Note: the PDK is modified. The flow below ran on ASAP7 with modified .lib files, in which the cells' delays, pin capacitances and power were randomly rescaled. The results are therefore not those of the original ASAP7. The other PDK files (.lef, .gds, wire RC) are unchanged.

--- config.mk ---
export PLATFORM = asap7
export DESIGN_NAME = avalon_fill_master
export DESIGN_NICKNAME = d
export VERILOG_FILES = /design/src/rtl/fill_master_pkg.sv /design/src/rtl/avalon_fill_master.sv
export SDC_FILE = /design/constraint.sdc
export NUM_CORES = 1
export LEC_CHECK = 0
export ABC_AREA = 1
export CORE_ASPECT_RATIO = 2
export CORE_MARGIN = 1.5
export CORE_UTILIZATION = 45
export CORNER = WC
export CTS_BUF_LIST = BUFx4_ASAP7_75t_R
export DETAILED_ROUTE_END_ITERATION = 16
export DONT_BUFFER_PORTS = 1
export PLACE_DENSITY_LB_ADDON = 0.1
export SLEW_MARGIN = 25
export SYNTH_ARGS = -nofsm -noshare
export SYNTH_HDL_FRONTEND = slang
export SYNTH_SLANG_ARGS = --single-unit
export TNS_END_PERCENT = 30
export WC_NLDM_LIB_FILES = /design/modified/asap7sc7p5t_AO_RVT_SS_nldm_211120.lib /design/modified/asap7sc7p5t_INVBUF_RVT_SS_nldm_220122.lib /design/modified/asap7sc7p5t_OA_RVT_SS_nldm_211120.lib /design/modified/asap7sc7p5t_SIMPLE_RVT_SS_nldm_211120.lib /design/modified/asap7sc7p5t_SEQ_RVT_SS_nldm_220123.lib
--- constraint.sdc ---
# times in ps, capacitances in fF
create_clock -name clk -period 550 [get_ports clk]
set_clock_uncertainty 15 [all_clocks]
set_input_delay 27.5 -clock clk [delete_from_list [all_inputs] [get_ports clk]]
set_output_delay 27.5 -clock clk [all_outputs]
set_load 5 [all_outputs]
--- src/rtl/fill_master_pkg.sv ---
// Shared types and helpers for the Avalon-MM fill master.
// Word-size helpers keep the byte/word relationship in one place.
package fill_master_pkg;

    typedef enum logic [1:0] {
        IDLE   = 2'd0,
        WRITE  = 2'd1,
        FINISH = 2'd2
    } fill_state_t;

    localparam int DEFAULT_DATA_W = 32;
    localparam int BYTES_PER_WORD = DEFAULT_DATA_W / 8;
    localparam int ADDR_LSB       = $clog2(BYTES_PER_WORD);

    function automatic int bytes_per_word(input int data_w);
        return data_w / 8;
    endfunction

endpackage

--- src/rtl/avalon_fill_master.sv ---
// Avalon-MM write-only master that fills a contiguous word region with a pattern.
// Define FILL_MASTER_INCREMENT_EN to turn the pattern into a +1 ramp per accepted word.
module avalon_fill_master
    import fill_master_pkg::*;
#(
    parameter int ADDR_W = 32,
    parameter int DATA_W = 32,
    parameter int CNT_W  = 16
) (
    input  logic              clk,
    input  logic              reset,
    input  logic              start,
    input  logic [ADDR_W-1:0] base_address,
    input  logic [CNT_W-1:0]  word_count,
    input  logic [DATA_W-1:0] fill_data,
    output logic              busy,
    output logic              done,
    output logic [ADDR_W-1:0] address,
    output logic [DATA_W-1:0] writedata,
    output logic              write,
    input  logic              waitrequest
);

    localparam int BPW = bytes_per_word(DATA_W);
    localparam logic [ADDR_W-1:0] STEP       = ADDR_W'(BPW);
    localparam logic [ADDR_W-1:0] ALIGN_MASK = ~(ADDR_W'(BPW - 1));

    fill_state_t       state, state_n;
    logic [ADDR_W-1:0] addr_n;
    logic [DATA_W-1:0] data_n;
    logic [CNT_W-1:0]  rem, rem_n;

    always_ff @(posedge clk or posedge reset) begin
        if (reset) begin
            state     <= IDLE;
            address   <= '0;
            writedata <= '0;
            rem       <= '0;
        end else begin
            state     <= state_n;
            address   <= addr_n;
            writedata <= data_n;
            rem       <= rem_n;
        end
    end

    always_comb begin
        state_n = state;
        addr_n  = address;
        data_n  = writedata;
        rem_n   = rem;
        unique case (state)
            IDLE: begin
                if (start) begin
                    if (word_count != '0) begin
                        state_n = WRITE;
                        addr_n  = base_address & ALIGN_MASK;
                        data_n  = fill_data;
                        rem_n   = word_count;
                    end else begin
                        state_n = FINISH;
                    end
                end
            end
            WRITE: begin
                // bus signals hold while the slave stalls
                if (!waitrequest) begin
                    rem_n = rem - CNT_W'(1);
`ifdef FILL_MASTER_INCREMENT_EN
                    data_n = writedata + DATA_W'(1);
`endif
                    if (rem == CNT_W'(1)) begin
                        state_n = FINISH;
                    end else begin
                        addr_n = address + STEP;
                    end
                end
            end
            FINISH: state_n = IDLE;
            default: state_n = IDLE;
        endcase
    end

    // decoded from state so reset clears them without waiting for a clock
    assign write = (state == WRITE);
    assign busy  = (state == WRITE);
    assign done  = (state == FINISH);

endmodule

--- asap7_excerpts/config.mk ---
# Some lines of asap7/config.mk
# A value set with ?= is a default, which the design's own settings replace.
export DONT_USE_CELLS          = *x1p*_ASAP7* *xp*_ASAP7*
export DONT_USE_CELLS          += SDF* ICG*
export MIN_ROUTING_LAYER       ?= M2
export MIN_CLK_ROUTING_LAYER   ?= M4
export MAX_ROUTING_LAYER       ?= M7
--- asap7_excerpts/tech.lef ---
# Some lines of asap7/lef/asap7_tech_1x_201209.lef
LAYER M1
  TYPE ROUTING ;
  DIRECTION VERTICAL ;
  PITCH 0.036 ;
  WIDTH 0.018 ;
END M1
LAYER M2
  TYPE ROUTING ;
  DIRECTION HORIZONTAL ;
  WIDTH 0.018 ;
  PITCH 0.045 0.036 ;
END M2
LAYER M3
  TYPE ROUTING ;
  DIRECTION VERTICAL ;
  PITCH 0.036 ;
  WIDTH 0.018 ;
END M3
LAYER M4
  TYPE ROUTING ;
  DIRECTION HORIZONTAL ;
  PITCH 0.048 ;
  WIDTH 0.024 ;
END M4
LAYER M5
  TYPE ROUTING ;
  DIRECTION VERTICAL ;
  PITCH 0.048 ;
  WIDTH 0.024 ;
END M5
LAYER M6
  TYPE ROUTING ;
  DIRECTION HORIZONTAL ;
  PITCH 0.064 ;
  WIDTH 0.032 ;
END M6
LAYER M7
  TYPE ROUTING ;
  DIRECTION VERTICAL ;
  PITCH 0.064 ;
  WIDTH 0.032 ;
  TYPE ROUTING ;
  DIRECTION VERTICAL ;
END M7
# Some lines of asap7/lef/asap7sc7p5t_28_R_1x_220121a.lef
SITE asap7sc7p5t
  CLASS CORE ;
  SIZE 0.054 BY 0.270 ;
END asap7sc7p5t
--- asap7_excerpts/setRC.tcl ---
# Some lines of asap7/setRC.tcl
# kohm/um and fF/um, for estimates until the routed wires are extracted.
set_layer_rc -layer M2 -resistance 4.62311E-02 -capacitance 1.84542E-01
set_layer_rc -layer M3 -resistance 3.63251E-02 -capacitance 1.53955E-01
set_layer_rc -layer M4 -resistance 2.03083E-02 -capacitance 1.89434E-01
set_layer_rc -layer M5 -resistance 1.93005E-02 -capacitance 1.71593E-01
set_layer_rc -layer M6 -resistance 1.18619E-02 -capacitance 1.76146E-01
set_layer_rc -layer M7 -resistance 1.25311E-02 -capacitance 1.47030E-01
set_wire_rc -signal -resistance 3.23151E-02 -capacitance 1.73323E-01
set_wire_rc -clock -resistance 5.13971E-02 -capacitance 1.44549E-01
--- asap7_excerpts/modified/cells.lib ---
/* modified .lib (not the original values) */
/* Excerpt of the modified library that the flow read. Cells: for some kinds of gate, the type with
   the most total area after synthesis of run 1. Some cells of the worst setup path after synthesis
   of run 1 are included. Some of that path's arcs have their delay table, with only the index
   points near the path's slews and loads. Of an arc's conditions, only those that set its delay on
   the path are kept. The other tables are samples, cut to their first index points. Units and
   nominal conditions, the same in each file, are given once. Other cells, attributes and tables are
   omitted. */
/* /design/modified/asap7sc7p5t_AO_RVT_SS_nldm_211120.lib (modified) */
library (asap7sc7p5t_AO_RVT_SS_nldm_211120) {
  delay_model : table_lookup;
  capacitive_load_unit (1,ff);
  leakage_power_unit : "1pW";
  time_unit : "1ps";
  voltage_unit : "1V";
  nom_voltage : 0.63;
  lu_table_template (delay_template_7x7_x1) {
    variable_1 : input_net_transition;
    variable_2 : total_output_net_capacitance;
  }
  cell (AOI21x1_ASAP7_75t_R) {
    area : 0.11664;
    leakage_power () {
      value : 3436.66;
    }
    pin (Y) {
      direction : output;
      function : "(!A1 * !B) + (!A2 * !B)";
      timing () {
        related_pin : "A1";
        timing_sense : negative_unate;
        timing_type : combinational;
        cell_rise (delay_template_7x7_x1) {
          index_1 ("5, 10");
          index_2 ("0.36, 0.72");
          values ( \
            "12.2854, 14.7928", \
            "13.4981, 16.0237" \
          );
        }
      }
    }
    pin (A1) {
      direction : input;
      capacitance : 0.947094;
    }
    pin (A2) {
      direction : input;
      capacitance : 0.814524;
    }
    pin (B) {
      direction : input;
      capacitance : 0.981042;
    }
  }
}
/* /design/modified/asap7sc7p5t_INVBUF_RVT_SS_nldm_220122.lib (modified) */
library (asap7sc7p5t_INVBUF_RVT_SS_nldm_211120) {
  lu_table_template (delay_template_7x7_x1) {
    variable_1 : input_net_transition;
    variable_2 : total_output_net_capacitance;
  }
  cell (BUFx12f_ASAP7_75t_R) {
    area : 0.26244;
    pin (Y) {
      direction : output;
      function : "A";
      timing () {
        related_pin : "A";
        timing_sense : positive_unate;
        timing_type : combinational;
        cell_rise (delay_template_7x7_x1) {
          index_1 ("40, 80");
          index_2 ("5.76, 11.52");
          values ( \
            "45.471, 50.921", \
            "58.1159, 63.7283" \
          );
        }
      }
    }
    pin (A) {
      direction : input;
      capacitance : 1.78415;
    }
  }
  cell (BUFx2_ASAP7_75t_R) {
    area : 0.0729;
    leakage_power () {
      value : 2055.63;
    }
    pin (Y) {
      direction : output;
      function : "A";
    }
    pin (A) {
      direction : input;
      capacitance : 0.41533;
    }
  }
  cell (INVx1_ASAP7_75t_R) {
    area : 0.04374;
    leakage_power () {
      value : 1251.67;
    }
    pin (Y) {
      direction : output;
      function : "!A";
      timing () {
        related_pin : "A";
        timing_sense : negative_unate;
        timing_type : combinational;
        cell_rise (delay_template_7x7_x1) {
          index_1 ("5, 10, 20");
          index_2 ("0.72, 1.44");
          values ( \
            "8.74371, 12.8685", \
            "10.3008, 14.4541", \
            "13.3848, 17.6253" \
          );
        }
      }
    }
    pin (A) {
      direction : input;
      capacitance : 0.486163;
    }
  }
}
/* /design/modified/asap7sc7p5t_OA_RVT_SS_nldm_211120.lib (modified) */
library (asap7sc7p5t_OA_RVT_SS_nldm_211120) {
  lu_table_template (delay_template_7x7_x1) {
    variable_1 : input_net_transition;
    variable_2 : total_output_net_capacitance;
  }
  power_lut_template (power_template_7x7_x1) {
    variable_1 : input_transition_time;
    variable_2 : total_output_net_capacitance;
  }
  cell (OAI21x1_ASAP7_75t_R) {
    area : 0.11664;
    leakage_power () {
      value : 2348.33;
    }
    pin (Y) {
      direction : output;
      function : "(!A1 * !A2) + (!B)";
      timing () {
        related_pin : "B";
        timing_sense : negative_unate;
        timing_type : combinational;
        when : "(!A1 * A2)";
        cell_fall (delay_template_7x7_x1) {
          index_1 ("20, 40");
          index_2 ("0.72, 1.44");
          values ( \
            "16.7716, 20.2104", \
            "21.8776, 26.3647" \
          );
        }
      }
      internal_power () {
        related_pin : "B";
        when : "(!A1 * A2)";
        rise_power (power_template_7x7_x1) {
          index_1 ("5, 10");
          index_2 ("0.72, 1.44");
          values ( \
            "0.359232, 0.363727", \
            "0.352847, 0.357332" \
          );
        }
      }
    }
    pin (A1) {
      direction : input;
      capacitance : 0.709486;
    }
    pin (A2) {
      direction : input;
      capacitance : 0.603313;
    }
    pin (B) {
      direction : input;
      capacitance : 0.805616;
    }
  }
}
/* /design/modified/asap7sc7p5t_SIMPLE_RVT_SS_nldm_211120.lib (modified) */
library (asap7sc7p5t_SIMPLE_RVT_SS_nldm_211120) {
  lu_table_template (delay_template_7x7_x1) {
    variable_1 : input_net_transition;
    variable_2 : total_output_net_capacitance;
  }
  power_lut_template (power_template_7x7_x1) {
    variable_1 : input_transition_time;
    variable_2 : total_output_net_capacitance;
  }
  cell (AND2x2_ASAP7_75t_R) {
    area : 0.08748;
    leakage_power () {
      value : 2168.12;
    }
    pin (Y) {
      direction : output;
      function : "(A * B)";
      timing () {
        related_pin : "A";
        timing_sense : positive_unate;
        timing_type : combinational;
        cell_rise (delay_template_7x7_x1) {
          index_1 ("5, 10, 20");
          index_2 ("1.44, 2.88");
          values ( \
            "45.3306, 54.4198", \
            "47.6149, 56.6997", \
            "51.8114, 60.8678" \
          );
        }
      }
    }
    pin (A) {
      direction : input;
      capacitance : 0.425121;
    }
    pin (B) {
      direction : input;
      capacitance : 0.465869;
    }
  }
  cell (NAND2x1_ASAP7_75t_R) {
    area : 0.08748;
    leakage_power () {
      value : 1376.87;
    }
    pin (Y) {
      direction : output;
      function : "(!A) + (!B)";
      timing () {
        related_pin : "A";
        timing_sense : negative_unate;
        timing_type : combinational;
        cell_rise (delay_template_7x7_x1) {
          index_1 ("40, 80, 160");
          index_2 ("1.44, 2.88, 5.76");
          values ( \
            "36.448, 47.1715, 67.5951", \
            "49.3023, 63.0821, 84.7701", \
            "67.0896, 85.8269, 115.256" \
          );
        }
      }
      internal_power () {
        related_pin : "B";
        rise_power (power_template_7x7_x1) {
          index_1 ("5, 10, 20");
          index_2 ("0.72, 1.44, 2.88");
          values ( \
            "0.227606, 0.234725, 0.239904", \
            "0.218258, 0.227172, 0.233346", \
            "0.210999, 0.215808, 0.224809" \
          );
        }
      }
    }
    pin (A) {
      direction : input;
      capacitance : 0.906401;
    }
    pin (B) {
      direction : input;
      capacitance : 0.905955;
    }
  }
  cell (NOR2x1_ASAP7_75t_R) {
    area : 0.08748;
    leakage_power () {
      value : 1460.73;
    }
    pin (Y) {
      direction : output;
      function : "(!A * !B)";
      timing () {
        related_pin : "A";
        timing_sense : negative_unate;
        timing_type : combinational;
        cell_fall (delay_template_7x7_x1) {
          index_1 ("40, 80, 160");
          index_2 ("2.88, 5.76");
          values ( \
            "34.8814, 48.3688", \
            "47.7204, 63.5564", \
            "66.4626, 87.9525" \
          );
        }
      }
    }
    pin (A) {
      direction : input;
      capacitance : 1.01542;
    }
    pin (B) {
      direction : input;
      capacitance : 1.03211;
    }
  }
  cell (NOR2x2_ASAP7_75t_R) {
    area : 0.1458;
    pin (Y) {
      direction : output;
      function : "(!A * !B)";
      timing () {
        related_pin : "A";
        timing_sense : negative_unate;
        timing_type : combinational;
        cell_rise (delay_template_7x7_x1) {
          index_1 ("40, 80, 160");
          index_2 ("2.88, 5.76, 11.52");
          values ( \
            "26.6986, 36.2789, 54.105", \
            "32.5651, 44.1944, 64.0546", \
            "39.2231, 54.2789, 78.7505" \
          );
        }
      }
    }
    pin (A) {
      direction : input;
      capacitance : 1.95494;
    }
    pin (B) {
      direction : input;
      capacitance : 2.0814;
    }
  }
  cell (NOR3x2_ASAP7_75t_R) {
    area : 0.2916;
    pin (Y) {
      direction : output;
      function : "(!A * !B * !C)";
      timing () {
        related_pin : "C";
        timing_sense : negative_unate;
        timing_type : combinational;
        cell_fall (delay_template_7x7_x1) {
          index_1 ("40, 80, 160");
          index_2 ("5.76, 11.52, 23.04");
          values ( \
            "39.1799, 52.6961, 80.4163", \
            "53.2053, 68.1179, 95.4832", \
            "74.3063, 94.294, 125.854" \
          );
        }
      }
    }
    pin (A) {
      direction : input;
      capacitance : 2.70372;
    }
    pin (B) {
      direction : input;
      capacitance : 2.63173;
    }
    pin (C) {
      direction : input;
      capacitance : 2.41943;
    }
  }
  cell (OR2x2_ASAP7_75t_R) {
    area : 0.08748;
    leakage_power () {
      value : 2549.81;
    }
    pin (Y) {
      direction : output;
      function : "(A) + (B)";
      timing () {
        related_pin : "A";
        timing_sense : positive_unate;
        timing_type : combinational;
        cell_rise (delay_template_7x7_x1) {
          index_1 ("5, 10, 20");
          index_2 ("1.44, 2.88, 5.76");
          values ( \
            "33.3959, 40.189, 52.4838", \
            "35.8067, 42.5933, 54.9268", \
            "40.3746, 47.1437, 59.4476" \
          );
        }
      }
    }
    pin (A) {
      direction : input;
      capacitance : 0.345315;
    }
    pin (B) {
      direction : input;
      capacitance : 0.355379;
    }
  }
  cell (TIEHIx1_ASAP7_75t_R) {
    area : 0.04374;
    leakage_power () {
      value : 1.45579;
    }
    pin (H) {
      direction : output;
      function : "1";
    }
  }
  cell (XOR2x2_ASAP7_75t_R) {
    area : 0.16038;
    leakage_power () {
      value : 5562.69;
    }
    pin (Y) {
      direction : output;
      function : "(A * !B) + (!A * B)";
      timing () {
        related_pin : "A";
        timing_sense : positive_unate;
        timing_type : combinational;
        when : "!B";
        cell_rise (delay_template_7x7_x1) {
          index_1 ("5, 10, 20");
          index_2 ("1.44, 2.88");
          values ( \
            "48.5949, 57.5769", \
            "50.7377, 59.7005", \
            "54.4288, 63.3914" \
          );
        }
      }
    }
    pin (A) {
      direction : input;
      capacitance : 0.915035;
    }
    pin (B) {
      direction : input;
      capacitance : 0.973248;
    }
  }
}
/* /design/modified/asap7sc7p5t_SEQ_RVT_SS_nldm_220123.lib (modified) */
library (asap7sc7p5t_SEQ_RVT_SS_nldm_220123) {
  lu_table_template (delay_template_7x7) {
    variable_1 : input_net_transition;
    variable_2 : total_output_net_capacitance;
  }
  power_lut_template (passive_power_template_7x1) {
    variable_1 : input_transition_time;
  }
  cell (DFFASRHQNx1_ASAP7_75t_R) {
    area : 0.37908;
    leakage_power () {
      value : 3764.13;
    }
    pin (QN) {
      direction : output;
      function : "IQN";
      timing () {
        related_pin : "CLK";
        timing_sense : non_unate;
        timing_type : rising_edge;
        cell_fall (delay_template_7x7) {
          index_1 ("5, 10, 20");
          index_2 ("2.88, 5.76");
          values ( \
            "113.244, 135.644", \
            "115.268, 137.652", \
            "119.282, 141.676" \
          );
        }
      }
    }
    pin (CLK) {
      direction : input;
      capacitance : 0.325487;
      internal_power () {
        when : "(!D * !RESETN * !SETN * !QN)";
        rise_power (passive_power_template_7x1) {
          index_1 ("5, 10");
          values ( \
            "0.195287, 0.19384" \
          );
        }
      }
    }
    pin (D) {
      direction : input;
      capacitance : 0.395858;
    }
    pin (RESETN) {
      direction : input;
      capacitance : 0.528019;
    }
    pin (SETN) {
      direction : input;
      capacitance : 0.769807;
    }
    ff (IQN,IQNN) {
      clear : "!SETN";
      clocked_on : "CLK";
      next_state : "!D";
      preset : "!RESETN";
    }
  }
}
Results with the modified .lib:
### Yosys cells after proc, flatten, opt, wreduce, memory -nomap -nowiden

Index checks and enable logic that the tools add are counted.

| operators by class | value |
|---|---|
| add/sub/neg operators | 2 |
| equal/unequal tests | 8 |
| multiplexer cells | 14 |
| reduce and logical (&&, ||, !) cells | 7 |

Operators by type and width:

| kind | number |
|---|---|
| 2-to-1 mux 32 bit | 4 |
| one-hot mux 32 bit (2 select lines) | 1 |
| 2-to-1 mux 16 bit | 3 |
| adder 32 x 3 -> 32 bit (second input constant) | 1 |
| one-hot mux 16 bit (2 select lines) | 1 |
| == test 16 x 1 -> 1 bit (second input constant) | 1 |
| nonzero test 16 bit | 1 |
| subtractor 16 x 1 -> 16 bit (second input constant) | 1 |
| 2-to-1 mux 2 bit | 4 |
| inequality test 2 bit (second input constant) | 4 |
| AND reduction 3 bit | 2 |
| AND reduction 5 bit | 1 |
| one-hot mux 2 bit (2 select lines) | 1 |
| AND reduction 4 bit | 1 |
| == test 2 x 1 -> 1 bit (second input constant) | 1 |
| == test 2 bit (second input constant) | 1 |
| zero test 2 bit | 1 |
| inequality test 2 x 1 -> 1 bit (second input constant) | 1 |
| nonzero test 2 bit | 1 |

| word-level totals | value |
|---|---|
| register bits after elaboration | 82 |
| output and inout bits | 67 |

### Longest topological paths before layout

Gate-level depths: netlist of run 1.

| logic depth | value |
|---|---|
| depth in word-level cells | 4 |
| mapped depth | 10 |

### Worst setup path after synthesis of run 1

No wires, ideal clock.

| timing | value |
|---|---|
| path type | reg2reg |
| from | register rem[8] |
| to | register address[28] |
| setup time | 40.4 ps |
| arrival time | 430.8 ps |
| setup slack | 63.8 ps |
| cell stages (with the launch flop) | 9 |
| period minus slack after synthesis | 486.2 ps |
| path through | DFFASRHQNx1 > NAND2x1 > NOR2x1 > NAND2x1 > NOR3x2 > NOR2x2 > BUFx12f > OAI21x1 > OAI21x1 |

| on the way | value |
|---|---|
| word-level cells in the longest chain between the ends | 3 |

Ends and longest elaborated chain:

| element | RTL line | RTL |
|---|---|---|
| start, declared | avalon_fill_master.sv:31 | `logic [CNT_W-1:0] rem, rem_n;` |
| start signal, assigned | avalon_fill_master.sv:43 | `rem <= rem_n;` |
| == test 16 x 1 -> 1 bit | avalon_fill_master.sv:72 | `if (rem == CNT_W'(1)) begin` |
| inequality test 2 bit (no source line) | -- |  |
| AND reduction 5 bit (no source line) | -- |  |
| end signal, assigned | avalon_fill_master.sv:41 | `address <= addr_n;` |
| end, declared | avalon_fill_master.sv:18 | `output logic [ADDR_W-1:0] address,` |

Every way passes these cells.
A chain may end at the register's enable or synchronous reset.

### Worst setup path in the final report of run 1

| timing | value |
|---|---|
| from | register state[1] |
| to | output port busy |

| on the way | value |
|---|---|
| word-level cells in the longest chain between the ends | 1 |

Ends and longest elaborated chain:

| element | RTL line | RTL |
|---|---|---|
| start, declared | avalon_fill_master.sv:28 | `fill_state_t state, state_n;` |
| start signal, assigned | avalon_fill_master.sv:40 | `state <= state_n;` |
| == test 2 x 1 -> 1 bit | -- |  |
| end, declared | avalon_fill_master.sv:16 | `output logic busy,` |

Every way passes these cells.

### Cells and area after synthesis of run 1, for the excerpt's cell types

Cells by type:

| library cell | number | area (um^2) |
|---|---|---|
| DFFASRHQNx1 | 80 | 30.326 |
| OAI21x1 | 143 | 16.680 |
| NAND2x1 | 107 | 9.360 |
| NOR2x1 | 92 | 8.048 |
| INVx1 | 110 | 4.811 |
| AOI21x1 | 36 | 4.199 |
| BUFx2 | 33 | 2.406 |
| AND2x2 | 11 | 0.962 |
| XOR2x2 | 6 | 0.962 |
| OR2x2 | 10 | 0.875 |
| BUFx12f | 2 | 0.525 |
| NOR2x2 | 2 | 0.292 |
| NOR3x2 | 1 | 0.292 |
| TIEHIx1 | 1 | 0.044 |
| types not in the excerpt (17) | 74 | 8.150 |
| all cells | 708 | 87.932 |

### Slew, load and delay along the worst setup path after synthesis of run 1

No wires, ideal clock.

| start of the path | value |
|---|---|
| path type | reg2reg |
| launch clock arrival | 0.0 ps |

Arcs:

| library cell | arc | edges | slew at the input (ps) | load (fF) | arc delay (ps) |
|---|---|---|---|---|---|
| DFFASRHQNx1 | CLK->QN | rise->fall | 0.0 | 2.89 | 111.3 |
| NAND2x1 | A->Y | fall->rise | 65.7 | 1.70 | 46.9 |
| NOR2x1 | A->Y | rise->fall | 52.8 | 3.10 | 40.1 |
| NAND2x1 | A->Y | fall->rise | 44.3 | 3.31 | 52.0 |
| NOR3x2 | C->Y | rise->fall | 69.2 | 7.14 | 52.9 |
| NOR2x2 | A->Y | fall->rise | 58.3 | 5.85 | 40.2 |
| BUFx12f | A->Y | rise->rise | 52.5 | 8.05 | 51.6 |
| OAI21x1 | B->Y | rise->fall | 25.0 | 0.60 | 17.5 |
| OAI21x1 | A2->Y | fall->rise | 24.7 | 0.40 | 18.3 |

| at the end point | value |
|---|---|
| arrival time | 430.8 ps |
| required time | 494.6 ps |
| setup slack | 63.8 ps |

Results with the modified .lib:
==> out/metrics.yaml, run 1 <==
floorplanning:
  rows: 72
  core_um2: 191
  die_h_um: 22.8
  dieArea_um2: 293
  die_x_um: 12.9
  pin_count: 151
  initial_core_util_pct: 46.0
sta:
  finalSetupViolCount: 0
  setup_slack_ps: 21.5
  maxSlewViolCount: 0
  hold_violations: 0
  final.period_utilization_pct: 96.1
  max_freq_ghz: 1.89
  layout_min_cycle_time_ps: 528
  max_slew.worst_pin.slew_ps: 196
  relSlewSlack_pct: 38.8
  rsz0062_at_grt: "true"
power_and_ir_drop:
  pwr-share-seq_pct: 25.6
  p_per_area_nw_per_um2: 9610
  p_comb_share_pct: 68.6
  internal-power_uw: 597
  clkPwrFrac_pct: 5.7
  swShare_pct: 46.6
  switchingPower_uw: 522
  p_leak_nw: 1270
  peakVddDrop_mv: 3.10
  totalPowerFinal_mw: 1.12
cells_and_area:
  nFillCells: 1033
  instances_no_fill: 1216
  drive_above_1_share_pct: 35.3
  areaGrowthSynthToFinish_pct: 32.6
  layout_common_cells: "BUFx2, OAI21x1, INVx1"
  insertedDiodeCount: 0
  fin_nets: 1153
  final_common_cell: "BUFx2"
  post-route-util_pct: 61.0
  final_area_um2: 117
clock_network:
  cts_tree: "built"
  path_clk_slew_ps: 47
  h-tree-depth: 3
  clk-insertion-delay-late_ps: 130
  clock-root-buffer: "BUFx4"
  clock_sinks: 80
  cts_buffers: 9
  clockBufferDepth: 2
worst_hold_path:
  hp-class: "in -> reg"
  hp-start: "waitrequest"
  hold_path_depth: 5
  hold-path-endpoint: "rem[5]"
drt:
  wl_um: 2340
  first_iter_violations: 128
  wirelength_m2_um: 681
  wl_m4_um: 193
  postRouteAntennaNets: 0
  via_per_inst: 5.97
  firstDrtPassIters: 4
  wl_per_cell_um: 1.92
  vias: 7257
  wl_m3_um: 1370
  drcViolationCount: 0
worst_setup_path:
  worst_ep_arrival_time_ps: 486
  cp.required_ps: 507
  cp_max_fo: 27
  reg2reg_from: "state[1]"
  reg2reg_setup_slack_ps: 23
  cp_slowest_cell: "DFFASRHQNx1"
  worstPathCellList: "INVx1, NOR2x1, BUFx10, BUFx12f"
  r2r_cells: 8
  cp-start-kind: "flop"
  crit_type: "reg -> out"
  rr_endpoint: "rem[4]"
  crit_path_end_kind: "output pin"
  cpPeakStageDelay_ps: 119
yosys:
  synth_seq_area_share_pct: 34.5
  synth-seq-cells: 80
  synth_area_um2: 87.9
  synth_cell_type_count: 31
  syn_inst: 708
  yosys_warnings: 1
  avgSynthCellArea_um2: 0.124
placement:
  portBuffers: 0
  hpwl_um: 1660
  dp.cells: 898
  dpl-instance-area_um2: 92.7
  place.gp.congestion: 0.557
  pre_cts_slack_ps: -3.44
flow_run:
  drv_cap: 0
global_route:
  grt_max_degree: 60
  grt_use_total_pct: 9.36
  grt_pass1_vias: 6704
  grt.overflow.total: 0
  grt_pass1_wl_um: 3460
run_status:
  status: "completed"
[critical path: cells and delay by family, from the launching register on]
family | cells | cell delay [ps]
buf+inv | 3 | 190
flops | 1 | 119
simple gates | 1 | 33
[power groups by stage]
stage / combinational (mW) / clock, mW / sequential (mW)
after floorplan: 0.638 / 0 / 0.261
after global placement: 0.644 / 0 / 0.289
after detailed placement: 0.651 / 0 / 0.290
after CTS: 0.741 / 0.0654 / 0.287
after global routing: 0.806 / 0.0694 / 0.292
final: 0.769 / 0.0644 / 0.287
[per-stage QoR]
| stage | hold WS [ps] | setup TNS (ps) |
|---|---|---|
| 3_3_place_gp | 19.1 | 0 |
| 4_1_cts | -90.6 | 0 |
| 6_report | 6.80 | 0 |
| 3_5_place_dp | 20.6 | -9.93 |
| 2_1_floorplan | 17.6 | 0 |
| 5_1_grt | 2.41 | -2.35 |
[registers in the layout (all words and copies together) (netlist names)]
register / cells
state: 2
rem: 16
address: 30
writedata: 32
[metal layers]
layer  share of wire (%)  track usage (%)
M5                   3.9             3.10
M6                     0                0
M4                   8.3             3.17
M2                    29             15.4
M3                    59             23.0
M7                     0                0
[kinds of logic after synthesis]
logic type	Yosys count	share of synthesized area [%]
AOI/OAI and AO/OA	214	27.7
xor gates and xnor gates	7	1.28
buffers and inverters	163	10.9
DFF	80	34.5
other	2	0.0995
and+or+nand+nor	242	25.6
[worst max-delay path by stage]
stage | cells past startpoint | start | slack, ps | endpoint
2_1_floorplan | 8 | rem[8] | 64 | address[28]
3_3_place_gp | 7 | rem[4] | 8 | address[16]
3_5_place_dp | 7 | rem[4] | -3 | address[14]
4_1_cts | 4 | state[1] | 7 | busy
5_1_grt | 4 | state[1] | -2 | busy
6_report | 4 | state[1] | 22 | busy
[cell type report]
type | instances | area [µm²] | share of cell area (%)
Timing Repair Buffer | 319 | 24.1 | 20.7
Multi-Input combinational cell | 464 | 48.1 | 41.2
Inverter | 113 | 5.07 | 4.35
Clock buffer | 9 | 0.919 | 0.788
Sequential cell | 80 | 30.3 | 26.0
Tap cell | 144 | 4.20 | 3.60
Clock inverter | 5 | 0.306 | 0.263
Tie cell | 82 | 3.59 | 3.08
[synthesized netlist by cell type]
cell | number | area (µm²)
AND2x2 | 11 | 0.962
AND3x1 | 2 | 0.175
AO21x1 | 25 | 2.19
AOI211x1 | 1 | 0.175
AOI21x1 | 36 | 4.20
AOI22x1 | 1 | 0.146
BUFx12f | 2 | 0.525
BUFx2 | 33 | 2.41
BUFx3 | 9 | 0.787
BUFx4f | 2 | 0.233
BUFx6f | 4 | 0.583
DFFASRHQNx1 | 80 | 30.3
INVx1 | 110 | 4.81
INVx2 | 1 | 0.0583
INVx3 | 2 | 0.146
NAND2x1 | 107 | 9.36
NAND2x2 | 5 | 0.729
NAND3x1 | 6 | 0.962
NOR2x1 | 92 | 8.05
NOR2x2 | 2 | 0.292
NOR3x1 | 4 | 0.642
NOR3x2 | 1 | 0.292
OA21x2 | 5 | 0.510
OAI21x1 | 143 | 16.7
OAI22x1 | 3 | 0.437
OR2x2 | 10 | 0.875
OR3x1 | 2 | 0.175
TIEHIx1 | 1 | 0.0437
TIELOx1 | 1 | 0.0437
XNOR2x2 | 1 | 0.160
XOR2x2 | 6 | 0.962
[timing repair]
action | CTS | global route
pin swaps | 0 | 4
hold buffers | 185 | 114
gates cloned | 1 | 0
setup buffers | 0 | 4
endpoints found under the setup margin | 14 | 13
hold endpoints to repair | 139 | 68
No activity file was read; power rests on OpenSTA's default activity.
==> inputs of run 2 (changes only) <==
- ABC_AREA: 1 -> not set
- RECOVER_POWER: not set -> 25
Results with the modified .lib:
==> out/metrics.yaml, run 2 <==
run_status:
  status: "finished with violations"  # was completed
  violations: "slew limit, setup timing"
placement:
  dpl-instance-area_um2: 81.1  # was 92.7 µm²
  portBuffers: 0  # unchanged
  hpwl_um: 1340  # was 1660 µm
  place.gp.congestion: 0.577  # was 0.557
clock_network:
  clock_sinks: 80  # unchanged
  clockBufferDepth: 2  # unchanged
  cts_buffers: 9  # unchanged
  clk-insertion-delay-late_ps: 129  # was 130 ps
  path_clk_slew_ps: 46  # was 47 ps
  cts_tree: "built"  # unchanged
  clock-root-buffer: "BUFx4"  # unchanged
  h-tree-depth: 3  # unchanged
worst_setup_path:
  crit_type: "reg -> reg"  # was reg -> out
  cp-start-kind: "flop"  # unchanged
  crit_path_end_kind: "flop"  # was output pin
  cp.required_ps: 627  # was 507 ps
  crit_buf_inv: 1  # was 3
  cp_common_cell: "OR5x1"
  reg2reg_setup_slack_ps: -37  # was 23 ps
  worstPathCellList: "OR5x1, OR5x1, BUFx6f, OR3x1, AO32x1, AOI22x1"  # was INVx1, NOR2x1, BUFx10, BUFx12f
  cpPeakStageDelay_ps: 119  # about the same
  cp_max_fo: 21  # was 27
  cp_slowest_cell: "OR5x1"  # was DFFASRHQNx1
  worst_ep_arrival_time_ps: 664  # was 486 ps
  crit_family: "simple AND/OR/NAND/NOR gates"  # was buffers and inverters
drt:
  first_iter_violations: 175  # was 128
  wl_per_cell_um: 1.99  # was 1.92 µm
  drcViolationCount: 0  # unchanged
  via_per_inst: 6.42  # was 5.97
  firstDrtPassIters: 4  # unchanged
  postRouteAntennaNets: 0  # unchanged
  wl_um: 2130  # was 2340 µm
  vias: 6886  # was 7257
cells_and_area:
  largestRegisters: "writedata x32, address x30, rem x16"  # unchanged
  areaGrowthSynthToFinish_pct: 42.4  # was 32.6%
  fin_nets: 1019  # was 1153
  drive_above_1_share_pct: 49.1  # was 35.3%
  layout_common_cells: "BUFx2, DFFASRHQNx1, TIEHIx1"  # was BUFx2, OAI21x1, INVx1
  insertedDiodeCount: 0  # unchanged
  registers.top_by_ff_count: "writedata"  # unchanged
  final_common_cell: "BUFx2"  # unchanged
  final_area_um2: 106  # was 117 µm²
  largest_reg_flops: 32  # unchanged
yosys:
  synth_compound_area_share_pct: 29.5  # was 27.7%
  synthTopCellsByArea: "DFFASRHQNx1, OA21x2, BUFx2"  # was DFFASRHQNx1, OAI21x1, NAND2x1
  synthSimpleGateAreaFrac_pct: 15.9  # was 25.6%
  synth_flop_cell: "DFFASRHQNx1"  # unchanged
  synth_top_cell_by_area: "DFFASRHQNx1"  # unchanged
  async_flop_share_pct: 100  # unchanged
  synth_comb_area_leader: "compound AO/OA/AOI/OAI gates"  # unchanged
  yosysMostFrequentCell: "DFFASRHQNx1"  # was OAI21x1
  syn_inst: 549  # was 708
  synth_top_area_share_pct: 40.9  # was 34.5%
  synth_seq_area_share_pct: 40.9  # was 34.5%
  yosys.area_share.xor_xnor_pct: 0  # was 1.28%
  synth_area_um2: 74.2  # was 87.9 µm²
  yosys_warnings: 1  # unchanged
  synth_cell_type_count: 36  # was 31
  avgSynthCellArea_um2: 0.135  # was 0.124 µm²
  synth-seq-cells: 80  # unchanged
  synth_fa_ha_area_share_pct: 0  # unchanged
  synth_top_cells_by_count: "DFFASRHQNx1, INVx1, BUFx2"  # was OAI21x1, INVx1, NAND2x1
sta:
  whs_ps: 1.33  # was 6.80 ps
  rsz0062_at_grt: "true"  # unchanged
  maxSlewViolCount: 66  # was 0
  finalSetupViolCount: 12  # was 0
  hold_violations: 0  # unchanged
  final.period_utilization_pct: 107  # was 96.1%
  layout_min_cycle_time_ps: 587  # was 528 ps
  max_slew.worst_pin.slew_ps: 488  # was 196 ps
  setup_slack_ps: -36.8  # was 21.5 ps
  max_freq_ghz: 1.70  # was 1.89 GHz
  relSlewSlack_pct: -52.6  # was 38.8%
global_route:
  grt_use_m2_pct: 18.4  # was 15.4%
  grt_pass1_wl_um: 3080  # was 3460 µm
  grt_max_degree: 66  # was 60
  grt_use_total_pct: 9.13  # was 9.36%
  top_usage_layer: "M3"  # unchanged
  globalRoutem4Util_pct: 2.63  # was 3.17%
  grt.overflow.total: 0  # unchanged
  grt_use_m3_pct: 20.0  # was 23.0%
  grt_pass1_vias: 6009  # was 6704
floorplanning:
  die_h_um: 21.2  # was 22.8 µm
  rows: 66  # was 72
  pin_count: 151  # unchanged
  initial_core_util_pct: 46.1  # was 46.0%
  dieArea_um2: 255  # was 293 µm²
  die_x_um: 12.1  # was 12.9 µm
  core_um2: 161  # was 191 µm²
power_and_ir_drop:
  peakVddDrop_mv: 1.22  # was 3.10 mV
  p_leak_nw: 1520  # was 1270 nW
  p_per_area_nw_per_um2: 3300  # was 9610 nW/µm²
flow_run:
  drv_cap: 0  # unchanged
worst_hold_path:
  hp-class: "in -> reg"  # unchanged
## run 2: per-stage QoR
stage	instances	TNS [ps]	util, %	setup WS (ps)	power (mW)
3_3_place_gp	746	-186	50.5	-26.2	0.249
3_5_place_dp	746	-283	50.5	-34.3	0.250
6_report	1072	-316	65.7	-36.8	0.348
5_1_grt	1072	-532	65.7	-47.7	0.360
4_1_cts	915	-363	58.4	-35.9	0.336
2_1_floorplan	629	-520	-	-37.4	0.224
## run 2: final timing paths
check,startpoint,to,cells after the start
setup / recovery,address[6],address[31],6
max in group asynchronous,reset,rem[15],5
hold / removal,word_count[4],state[1],4
hold reg to reg,address[31],address[31],1
setup reg to reg,address[6],address[31],6
min in group asynchronous,reset,rem[13],5
## run 2: power by group
group          leakage, nW  switching (mW)  total [mW]  internal, mW
clock                 30.0          0.0416      0.0708        0.0292
sequential             208         0.00990       0.137         0.127
combinational         1280          0.0639       0.140        0.0746
total                 1520           0.115       0.348         0.231
## run 2: timing repair
| item | CTS | global route |
|---|---|---|
| setup endpoints to repair | 16 | 39 |
| pin swaps | 3 | 5 |
| hold buffers | 153 | 150 |
| hold endpoints to repair | 145 | 70 |
| setup buffers | 0 | 7 |
## run 2: logic make-up (layout without fill, tap and decap cells)
| family | Yosys count | in the layout |
|---|---|---|
| buf+inv | 156 | 467 |
| simple gates | 124 | 124 |
| other cells | 2 | 82 |
| flops | 80 | 80 |
| compound gates | 187 | 187 |
## run 2: cell type report
class / count / area (µm²)
Tie cell: 82 / 3.59
Tap cell: 132 / 3.85
Sequential cell: 80 / 30.3
Clock buffer: 9 / 0.919
Clock inverter: 7 / 0.525
Timing Repair Buffer: 374 / 29.3
Fill cell: 826 / 55.1
Multi-Input combinational cell: 311 / 33.7
Inverter: 77 / 3.43
## run 2: per-layer routing
layer,routed length (µm),vias up
M2,690,3710
M7,0,-
M5,97,2
M3,1150,497
M6,0,0
M4,190,98
M1,-,2579
## run 2: worst min-delay path, stage by stage
cell and delay (ps):
OR4x1 24, OR4x1 65, NAND2x1 22, AND3x1 34
==> inputs of run 3 (changes only) <==
- ABC_AREA: not set -> 0
- CORE_UTILIZATION: 45 -> 65
- CTS_CLUSTER_DIAMETER: not set -> 5
Results with the modified .lib:
==> out/metrics.yaml, run 3 (synthesis results as in run 2) <==
clock_network:
  clockBufferDepth: 2  # unchanged
  path_clk_slew_ps: 48  # was 46 ps
  cts_tree: "built"  # unchanged
  clk-insertion-delay-late_ps: 130  # was 129 ps
  cts_buffers: 9  # unchanged
  clock-root-buffer: "BUFx4"  # unchanged
  h-tree-depth: 3  # unchanged
  clock_sinks: 80  # unchanged
sta:
  max_freq_ghz: 1.72  # was 1.70 GHz
  setup_slack_ps: -31.3  # was -36.8 ps
  setup_tns_ps: -410  # was -316 ps
  max_slew.worst_pin.slew_ps: 311  # was 488 ps
  layout_min_cycle_time_ps: 581  # was 587 ps
  hold_violations: 0  # unchanged
  rsz0062_at_grt: "true"  # unchanged
  relSlewSlack_pct: 2.67  # was -52.6%
  final.period_utilization_pct: 106  # was 107%
  maxSlewViolCount: 0  # was 66
  finalSetupViolCount: 23  # was 12
cells_and_area:
  multiInputGateArea_um2: 33.7  # about the same
  layout_common_cells: "BUFx2, DFFASRHQNx1, TIEHIx1"  # unchanged
  areaGrowthSynthToFinish_pct: 40.8  # was 42.4%
  final_area_um2: 104  # was 106 µm²
  fin_nets: 1014  # was 1019
  largestRegisters: "writedata x32, address x30, rem x16"  # unchanged
  regArea_um2: 30.3  # unchanged
  drive_above_1_share_pct: 49.2  # was 49.1%
  nFillCells: 276  # was 826
  largest_reg_flops: 32  # unchanged
  final_common_cell: "BUFx2"  # unchanged
  registers.top_by_ff_count: "writedata"  # unchanged
  insertedDiodeCount: 0  # unchanged
global_route:
  grt_use_total_pct: 11.9  # was 9.13%
  grt_pass1_wl_um: 2950  # was 3080 µm
  grt_max_degree: 45  # was 66
  grt.overflow.total: 0  # unchanged
  grt_pass1_vias: 5995  # was 6009
worst_setup_path:
  cp-start-kind: "flop"  # unchanged
  rr_endpoint: "address[29]"  # was address[31]
  reg2reg_setup_slack_ps: -31  # was -37 ps
  crit_type: "reg -> reg"  # unchanged
  worst_ep_arrival_time_ps: 660  # was 664 ps
  cp.required_ps: 628  # was 627 ps
  r2r_cells: 6  # unchanged
  cp_max_fo: 8  # was 21
  crit_path_end_kind: "flop"  # unchanged
  reg2reg_from: "address[4]"  # was address[6]
flow_run:
  drv_cap: 0  # unchanged
worst_hold_path:
  hold_path_depth: 5  # was 4
  hp-class: "in -> reg"  # unchanged
  hold-path-endpoint: "address[19]"  # was state[1]
  hp-start: "base_address[19]"  # was word_count[4]
drt:
  wl_m3_um: 1370  # was 1150 µm
  wirelength_m2_um: 610  # was 690 µm
  first_iter_violations: 235  # was 175
  routed.top_layer: "M5"
  wl_m4_um: 350  # was 190 µm
  firstDrtPassIters: 4  # unchanged
  wl_um: 2490  # was 2130 µm
  wl_per_cell_um: 2.39  # was 1.99 µm
  vias: 7646  # was 6886
  postRouteAntennaNets: 0  # unchanged
  via_per_inst: 7.32  # was 6.42
  drcViolationCount: 0  # unchanged
floorplanning:
  dieArea_um2: 191  # was 255 µm²
  initial_core_util_pct: 66.5  # was 46.1%
  die_h_um: 18.1  # was 21.2 µm
  rows: 55  # was 66
  core_um2: 111  # was 161 µm²
  pin_count: 151  # unchanged
  die_x_um: 10.6  # was 12.1 µm
placement:
  portBuffers: 0  # unchanged
  hpwl_um: 1280  # was 1340 µm
  dpl-instance-area_um2: 80.2  # was 81.1 µm²
  place.gp.congestion: 0.558  # was 0.577
power_and_ir_drop:
  p_per_area_nw_per_um2: 3480  # was 3300 nW/µm²
  peakVddDrop_mv: 1.38  # was 1.22 mV
  p_leak_nw: 1480  # was 1520 nW
run_status:
  violations: "setup timing"  # was slew limit, setup timing
  status: "finished with violations"  # unchanged
[run 3: changes by cell type in the layout (fill, tap and decap cells not counted), sizes merged]
cell | before | now
BUF | 383 | 378
[run 3: worst max-delay path by stage]
stage | from | endpoint | slack [ps]
finish | address[4] | address[29] | -31
global route | address[4] | address[29] | -39
CTS | address[6] | address[20] | -14
detailed placement | address[2] | address[16] | -14
global placement | address[2] | address[16] | -5
floorplan | address[2] | address[24] | -37
[run 3: worst max-delay path, stage by stage (launching register included)]
cell and delay, ps:
DFFASRHQNx1 116, OR5x1 101, OR5x1 109, BUFx3 65, OR3x1 59, AO32x1 53
AOI22x1 26
[run 3: layer usage]
metal  GRT usage [%]  vias up
M7                 0        -
M6                 0        0
M5              5.60        0
M4              3.06      168
M3              26.1      999
M2              23.1     3910
M1                 -     2569
[run 3: per-stage QoR]
stage                     cells  setup WS (ps)  hold WS (ps)  power, mW  util [%]
after global routing       1045          -39.2        -0.580      0.372      93.7
after global placement      722          -4.66          16.9      0.249      72.0
after CTS                   892          -14.0         -83.5      0.338      83.7
after floorplan             629          -37.4          15.7      0.224         -
final                      1045          -31.3          4.97      0.363      93.7
after detailed placement    722          -13.8          18.0      0.251      72.0
[run 3: timing repair]
| item | CTS | global route |
|---|---|---|
| cloned | 1 | 0 |
| endpoints found under the setup margin | 17 | 28 |
| setup buffers | 4 | 1 |
| hold buffers | 149 | 152 |
| pin swaps | 10 | 5 |
| endpoints found under the hold margin | 119 | 75 |
[run 3: cell type report]
type | instances | share of cell area [%]
flip-flops and latches | 80 | 29.0
tie cells | 82 | 3.44
multi-input cells | 311 | 32.3
inverters | 77 | 3.30
clock buffers | 9 | 0.880
clock inverters | 7 | 0.503
well taps | 110 | 3.07
repair buffers | 369 | 27.5
[run 3: where the power goes]
part           leakage, nW  switching (mW)  internal [mW]
sequential             208          0.0122          0.127
combinational         1240          0.0703         0.0812
clock                 30.0          0.0422         0.0291
